`config.mk`:
```
export PLATFORM = asap7
export DESIGN_NAME = mips_mc_core
export DESIGN_NICKNAME = d
export VERILOG_FILES = /design/src/rtl/mips_mc_core.sv
export SDC_FILE = /design/constraint.sdc
export NUM_CORES = 2
export LEC_CHECK = 0
export BUFFER_PORTS_ARGS = -buffer_cell BUFx4_ASAP7_75t_R
export CAP_MARGIN = 20
export CORE_ASPECT_RATIO = 0.75
export CORE_MARGIN = 0.5
export CORE_UTILIZATION = 45
export CORNER = TC
export DETAILED_ROUTE_END_ITERATION = 8
export HOLD_SLACK_MARGIN = 10.0
export PLACE_DENSITY = 0.69
export SLEW_MARGIN = 20
export SYNTH_ARGS = -nofsm -noshare
export SYNTH_HDL_FRONTEND = slang
export SYNTH_SLANG_ARGS = --single-unit
```
`constraint.sdc`:
```
# times in ps, capacitances in fF
create_clock -name clk -period 3180 [get_ports clk]
set_input_delay 318 -clock clk [delete_from_list [all_inputs] [get_ports clk]]
set_output_delay 318 -clock clk [all_outputs]
set_load 5 [all_outputs]
```
`src/rtl/mips_mc_core.sv`:
```
// mips_mc_core: multi-cycle MIPS subset core with a single unified memory port.
//
// Supported instructions: addu, subu, ori, lui, lw, sw, beq, j (and jal when the
// MIPS_MC_JAL_EN macro is defined; otherwise jal is an illegal opcode).
// Each instruction walks FETCH -> DECODE -> EXEC [-> MEM] [-> WB]. The core stops
// in HALT on an illegal opcode/funct or when a memory transaction waits too long;
// only reset leaves HALT.
//
// Ports:
//   clk        single clock, rising edge
//   reset      asynchronous active-high reset
//   mem_req    memory transaction request (FETCH or MEM state)
//   mem_we     1 = store, 0 = load/fetch
//   mem_addr   word address (byte address bits [MEM_AW+1:2])
//   mem_wdata  store data
//   mem_rdata  load/fetch data, sampled when mem_req & mem_ready
//   mem_ready  completes the current transaction
//   halted     core stopped (illegal instruction or memory timeout)
//   retire     one-cycle pulse per completed instruction
//   pc_out     PC of the instruction in flight
//
// Configuration macro: MIPS_MC_JAL_EN (enables jal).
module mips_mc_core #(
  parameter logic [31:0] RESET_PC     = 32'h0000_3000,
  parameter int unsigned MEM_AW       = 10,
  parameter int unsigned MEM_WAIT_MAX = 255
) (
  input  logic              clk,
  input  logic              reset,
  output logic              mem_req,
  output logic              mem_we,
  output logic [MEM_AW-1:0] mem_addr,
  output logic [31:0]       mem_wdata,
  input  logic [31:0]       mem_rdata,
  input  logic              mem_ready,
  output logic              halted,
  output logic              retire,
  output logic [31:0]       pc_out
);

  // Wait counter holds 0 .. MEM_WAIT_MAX-1; the last value times out.
  localparam int unsigned WaitW = (MEM_WAIT_MAX > 2) ? $clog2(MEM_WAIT_MAX) : 1;
  localparam logic [WaitW-1:0] WaitLast = WaitW'(MEM_WAIT_MAX - 1);

`ifdef MIPS_MC_JAL_EN
  localparam logic JalEn = 1'b1;
`else
  localparam logic JalEn = 1'b0;
`endif

  localparam logic [5:0] OpRtype = 6'b000000;
  localparam logic [5:0] OpJ     = 6'b000010;
  localparam logic [5:0] OpJal   = 6'b000011;
  localparam logic [5:0] OpBeq   = 6'b000100;
  localparam logic [5:0] OpOri   = 6'b001101;
  localparam logic [5:0] OpLui   = 6'b001111;
  localparam logic [5:0] OpLw    = 6'b100011;
  localparam logic [5:0] OpSw    = 6'b101011;
  localparam logic [5:0] FnAddu  = 6'b100001;
  localparam logic [5:0] FnSubu  = 6'b100011;

  typedef enum logic [2:0] {
    StFetch,
    StDecode,
    StExec,
    StMem,
    StWb,
    StHalt
  } state_e;

  state_e            state_q, state_d;
  logic [31:0]       pc_q, pc_d;
  logic [31:0]       pc_inst_q, pc_inst_d;
  logic [31:0]       ir_q, ir_d;
  logic [31:0]       a_q, a_d;
  logic [31:0]       b_q, b_d;
  logic [31:0]       alu_q, alu_d;
  logic [31:0]       mdr_q, mdr_d;
  logic [WaitW-1:0]  wait_q, wait_d;
  logic [31:0]       rf_q [32];

  logic              rf_we;
  logic [4:0]        rf_waddr;
  logic [31:0]       rf_wdata;

  // Instruction fields
  logic [5:0]  opcode, funct;
  logic [4:0]  rs, rt, rd;
  logic [15:0] imm;
  logic [25:0] target;
  logic [31:0] imm_sext, imm_zext, jump_pc;
  logic        insn_legal;

  assign opcode   = ir_q[31:26];
  assign rs       = ir_q[25:21];
  assign rt       = ir_q[20:16];
  assign rd       = ir_q[15:11];
  assign funct    = ir_q[5:0];
  assign imm      = ir_q[15:0];
  assign target   = ir_q[25:0];
  assign imm_sext = {{16{imm[15]}}, imm};
  assign imm_zext = {16'h0000, imm};
  // pc_q already holds PC+4 once past FETCH.
  assign jump_pc  = {pc_q[31:28], target, 2'b00};

  always_comb begin
    insn_legal = 1'b0;
    case (opcode)
      OpRtype:                           insn_legal = (funct == FnAddu) || (funct == FnSubu);
      OpOri, OpLui, OpLw, OpSw, OpBeq, OpJ: insn_legal = 1'b1;
      OpJal:                             insn_legal = JalEn;
      default:                           insn_legal = 1'b0;
    endcase
  end

  always_comb begin
    state_d   = state_q;
    pc_d      = pc_q;
    pc_inst_d = pc_inst_q;
    ir_d      = ir_q;
    a_d       = a_q;
    b_d       = b_q;
    alu_d     = alu_q;
    mdr_d     = mdr_q;
    wait_d    = '0;
    rf_we     = 1'b0;
    rf_waddr  = 5'd0;
    rf_wdata  = 32'h0;
    mem_req   = 1'b0;
    mem_we    = 1'b0;
    mem_addr  = '0;
    mem_wdata = 32'h0;
    retire    = 1'b0;

    unique case (state_q)
      StFetch: begin
        mem_req  = 1'b1;
        mem_addr = pc_q[MEM_AW+1:2];
        if (mem_ready) begin
          ir_d      = mem_rdata;
          pc_inst_d = pc_q;
          pc_d      = pc_q + 32'd4;
          state_d   = StDecode;
        end else if (wait_q == WaitLast) begin
          pc_inst_d = pc_q;
          state_d   = StHalt;
        end else begin
          wait_d = wait_q + WaitW'(1);
        end
      end

      StDecode: begin
        a_d     = rf_q[rs];
        b_d     = rf_q[rt];
        state_d = insn_legal ? StExec : StHalt;
      end

      StExec: begin
        case (opcode)
          OpRtype: begin
            alu_d   = (funct == FnSubu) ? (a_q - b_q) : (a_q + b_q);
            state_d = StWb;
          end
          OpOri: begin
            alu_d   = a_q | imm_zext;
            state_d = StWb;
          end
          OpLui: begin
            alu_d   = {imm, 16'h0000};
            state_d = StWb;
          end
          OpLw, OpSw: begin
            alu_d   = a_q + imm_sext;
            state_d = StMem;
          end
          OpBeq: begin
            if (a_q == b_q) pc_d = pc_q + {imm_sext[29:0], 2'b00};
            retire  = 1'b1;
            state_d = StFetch;
          end
          OpJ: begin
            pc_d    = jump_pc;
            retire  = 1'b1;
            state_d = StFetch;
          end
          OpJal: begin
            rf_we    = 1'b1;
            rf_waddr = 5'd31;
            rf_wdata = pc_q;
            pc_d     = jump_pc;
            retire   = 1'b1;
            state_d  = StFetch;
          end
          default: state_d = StHalt;
        endcase
      end

      StMem: begin
        mem_req  = 1'b1;
        mem_addr = alu_q[MEM_AW+1:2];
        if (opcode == OpSw) begin
          mem_we    = 1'b1;
          mem_wdata = b_q;
        end
        if (mem_ready) begin
          if (opcode == OpSw) begin
            retire  = 1'b1;
            state_d = StFetch;
          end else begin
            mdr_d   = mem_rdata;
            state_d = StWb;
          end
        end else if (wait_q == WaitLast) begin
          state_d = StHalt;
        end else begin
          wait_d = wait_q + WaitW'(1);
        end
      end

      StWb: begin
        rf_we    = 1'b1;
        rf_waddr = (opcode == OpRtype) ? rd : rt;
        rf_wdata = (opcode == OpLw) ? mdr_q : alu_q;
        retire   = 1'b1;
        state_d  = StFetch;
      end

      StHalt: state_d = StHalt;

      default: state_d = StHalt;
    endcase

    // State sits in FETCH while reset is held; keep the bus quiet.
    if (reset) begin
      mem_req   = 1'b0;
      mem_we    = 1'b0;
      mem_addr  = '0;
      mem_wdata = 32'h0;
      retire    = 1'b0;
    end
  end

  assign halted = (state_q == StHalt);
  assign pc_out = (state_q == StFetch) ? pc_q : pc_inst_q;

  always_ff @(posedge clk or posedge reset) begin
    if (reset) begin
      state_q   <= StFetch;
      pc_q      <= RESET_PC;
      pc_inst_q <= RESET_PC;
      ir_q      <= 32'h0;
      a_q       <= 32'h0;
      b_q       <= 32'h0;
      alu_q     <= 32'h0;
      mdr_q     <= 32'h0;
      wait_q    <= '0;
    end else begin
      state_q   <= state_d;
      pc_q      <= pc_d;
      pc_inst_q <= pc_inst_d;
      ir_q      <= ir_d;
      a_q       <= a_d;
      b_q       <= b_d;
      alu_q     <= alu_d;
      mdr_q     <= mdr_d;
      wait_q    <= wait_d;
    end
  end

  // R0 is never written, so it always reads zero.
  always_ff @(posedge clk or posedge reset) begin
    if (reset) begin
      for (int i = 0; i < 32; i++) rf_q[i] <= 32'h0;
    end else if (rf_we && (rf_waddr != 5'd0)) begin
      rf_q[rf_waddr] <= rf_wdata;
    end
  end

endmodule
```
==> impl_metrics.json <==
{
  "setup_tns_ps": 0,
  "layout_commonest_cell": "NAND2x1",
  "worstSetupStartpoint": "ir_q[27]$_DFFE_PP0P_",
  "postSynth.asyncResetShare_pct": 100,
  "required_ps": 2862,
  "syn_inst": 9607,
  "final_cell_mix": "1,910 x NAND2x1, 1,336 x OA21x2, 1,223 x DFFASRHQNx1, 1,223 x TIEHIx1, 963 x OA211x2",
  "drive_gt1_share_pct": 32.6,
  "grt_usage_pct": 15.0,
  "cp.arrival_ps": 612,
  "fin_nets": 10300,
  "io_buffer_count": 110,
  "grt_pass1_wl_um": 53000,
  "seq_area_frac_synth_pct": 37.3,
  "dieWidth_um": 61.7,
  "reg2reg_to": "a_q[17]$_DFFE_PP0P_",
  "diodes": 0,
  "initial_core_util_pct": 45.2,
  "cp_num_cells": 5,
  "synth_warnings": 1,
  "path_max_fanout": 25,
  "die_height_um": 46.5,
  "vias": 100000,
  "cts_resized": 0,
  "worstSetupPathType": "reg -> out",
  "ir_worst_vdd_mv": 0.505,
  "r2r_slack_ps": 2308,
  "synth_largest_area_cell": "DFFASRHQNx1",
  "grt_pass1_vias": 82900,
  "fill_cells": 13500,
  "cts_setup_buffers": 0,
  "hp-class": "reg -> reg",
  "crit_end": "mem_wdata[19]",
  "r2r_start": "ir_q[22]$_DFFE_PP0P_",
  "ys_types": 46,
  "finalSetupViolCount": 0,
  "max_cap_viol_count": 0,
  "drv_slew": 34,
  "synth-seq-cells": 1223,
  "violations": "slew limit",
  "fp.dieArea_um2": 2870,
  "critPathTopFamily": "simple AND/OR/NAND/NOR gates",
  "avgSynthCellArea_um2": 0.129,
  "p_leak_nw": 1290,
  "cts.clk_slew.worst_paths_ps": 18,
  "slowest_stage": "OR5x1",
  "totalWireLength_um": 37400,
  "outcome": "complete, but fails checks",
  "area_delta_synth_final_pct": 6.01,
  "cts_tree": "done",
  "finalCriticalPeriod_ps": 930,
  "drc": 0,
  "rsz0062_at_grt": "false",
  "cts_buffers": 67,
  "slew_headroom_pct": -8.14,
  "start_kind": "register",
  "power.density_nw_per_um2": 532,
  "io_pins": 113,
  "wl_per_cell_um": 3.46,
  "fmax_mhz": 1070,
  "reg2reg_depth": 12,
  "dr.pass1.iters": 6,
  "fin_cells": 10800,
  "drtIter0Drc": 3143,
  "period_share_pct": 29.3,
  "finalPower_mw": 0.700,
  "timing.hold.ws_ps": 57.9,
  "dp_hpwl_um": 22000,
  "synth.area.top_cells": "DFFASRHQNx1 37%, NAND2x1 13%, OA21x2 11%, OA211x2 9.0%, BUFx2 5.7%",
  "synth_top_area_share_pct": 37.3,
  "clock_latency_ps": 111,
  "cp_num_buf_inv": 2,
  "cts_root_buf": "BUFx16f",
  "synth-main-ff-cell": "DFFASRHQNx1",
  "antenna_left": 0,
  "path_cells": "OR5x1 > OR4x1 > BUFx3 > NOR2x1 > BUFx4",
  "hold_violations": 0,
  "cts_hold_buf": 0,
  "synth_area_um2": 1240,
  "cts_buffer_depth": 3,
  "drt-vias-per-instance": 9.28,
  "fin_skew_ps": 14.6,
  "std_cell_rows": 168,
  "cts.sinks": 1223,
  "htree_levels": 3,
  "cp_slowest_stage_delay_ps": 141,
  "dpl.cell_count": 10600,
  "tightest_slew_ps": 346,
  "grt_overflow": 0,
  "routabilityCongestion": 0.617,
  "cp-end-kind": "primary output",
  "core_um2": 2750,
  "grt_max_degree": 143
}
kinds of logic (layout without fill, tap and decap cells):
group	count (synthesis)	in the layout	synth area share (%)
xor+xnor	162	162	2.09
fa+ha+maj	77	77	0.836
compound gates	3355	3355	29.0
simple gates	3248	3248	23.0
buf+inv	1540	996	7.74
flops	1223	1223	37.3
other cells	2	1225	0.00704
worst min-delay path by stage:
| stage | startpoint | endpoint | slack, ps | cells past startpoint |
|---|---|---|---|---|
| after global placement | alu_q[12]$_DFFE_PP0P_ | alu_q[12]$_DFFE_PP0P_ | 58 | 1 |
| after detailed placement | alu_q[12]$_DFFE_PP0P_ | alu_q[12]$_DFFE_PP0P_ | 58 | 1 |
| final | alu_q[12]$_DFFE_PP0P_ | alu_q[12]$_DFFE_PP0P_ | 58 | 1 |
| after floorplan | alu_q[12]$_DFFE_PP0P_ | alu_q[12]$_DFFE_PP0P_ | 55 | 1 |
| after CTS | alu_q[12]$_DFFE_PP0P_ | alu_q[12]$_DFFE_PP0P_ | 58 | 1 |
| after global routing | alu_q[12]$_DFFE_PP0P_ | alu_q[12]$_DFFE_PP0P_ | 60 | 1 |
layer usage:
metal | vias up | part of all wire [%] | GRT usage (%) | wire length (um)
M7 | - | 0.0080 | 0.0115 | 3
M3 | 10100 | 45 | 28.3 | 16900
M2 | 56300 | 33 | 37.1 | 12500
M1 | 32900 | - | - | -
M5 | 35 | 2.2 | 2.19 | 807
M6 | 2 | 0.078 | 0 | 29
M4 | 767 | 19 | 6.48 | 7150
worst register-to-register path, stage delays in order (launching register included):
cell and delay [ps]:
DFFASRHQNx1 64, BUFx3 67, BUFx3 128, BUFx3 98, BUFx3 163, BUFx3 133
NAND2x1 31, OA211x2 41, OR3x1 30, OA211x2 36, AO21x1 24, OA21x2 25
AO21x1 21
cell usage after synthesis, drive strengths merged (124+ instances only):
library cell  instances
OR2                 130
NOR2                269
OAI22               124
AND3                177
DFFASRHQN          1223
INV                 562
BUF                 978
NAND2              1910
AO21                687
OR3                 474
OA211               963
AND2                188
OA21               1336
power by group:
part	leakage, nW	switching [mW]	internal, mW
registers	176	0.000489	0.254
logic	1060	0.0215	0.00305
clock network	58.1	0.174	0.246
metrics by stage:
| stage | utilization (%) | setup WS, ps | instance area, um^2 |
|---|---|---|---|
| 2_1_floorplan | - | 447 | 1300 |
| 3_3_place_gp | 46.1 | 2296 | 1270 |
| 3_5_place_dp | 46.1 | 2291 | 1270 |
| 4_1_cts | 47.5 | 2247 | 1310 |
| 5_1_grt | 47.9 | 2240 | 1320 |
| 6_report | 47.9 | 2250 | 1320 |
cell type report:
cell class                 instances  area [um^2]  share of cell area [%]
clock inverter                    20         3.03                   0.230
tie                             1225         53.6                    4.07
sequential                      1223          464                    35.2
clock buffer                     102         34.6                    2.63
timing repair buffer             312         40.0                    3.04
inverter                         562         24.9                    1.89
tap                              506         14.8                    1.12
multi-input combinational       6842          683                    51.8
flip-flops by register name, indices dropped and copies added, names as in the netlist:
signal     flops
a_q           32
pc_inst_q     30
wait_q         8
b_q           32
state_q        3
alu_q         32
ir_q          32
pc_q          30
rf_q         992
mdr_q         32
Note: power is estimated with default switching activity, not from simulation.
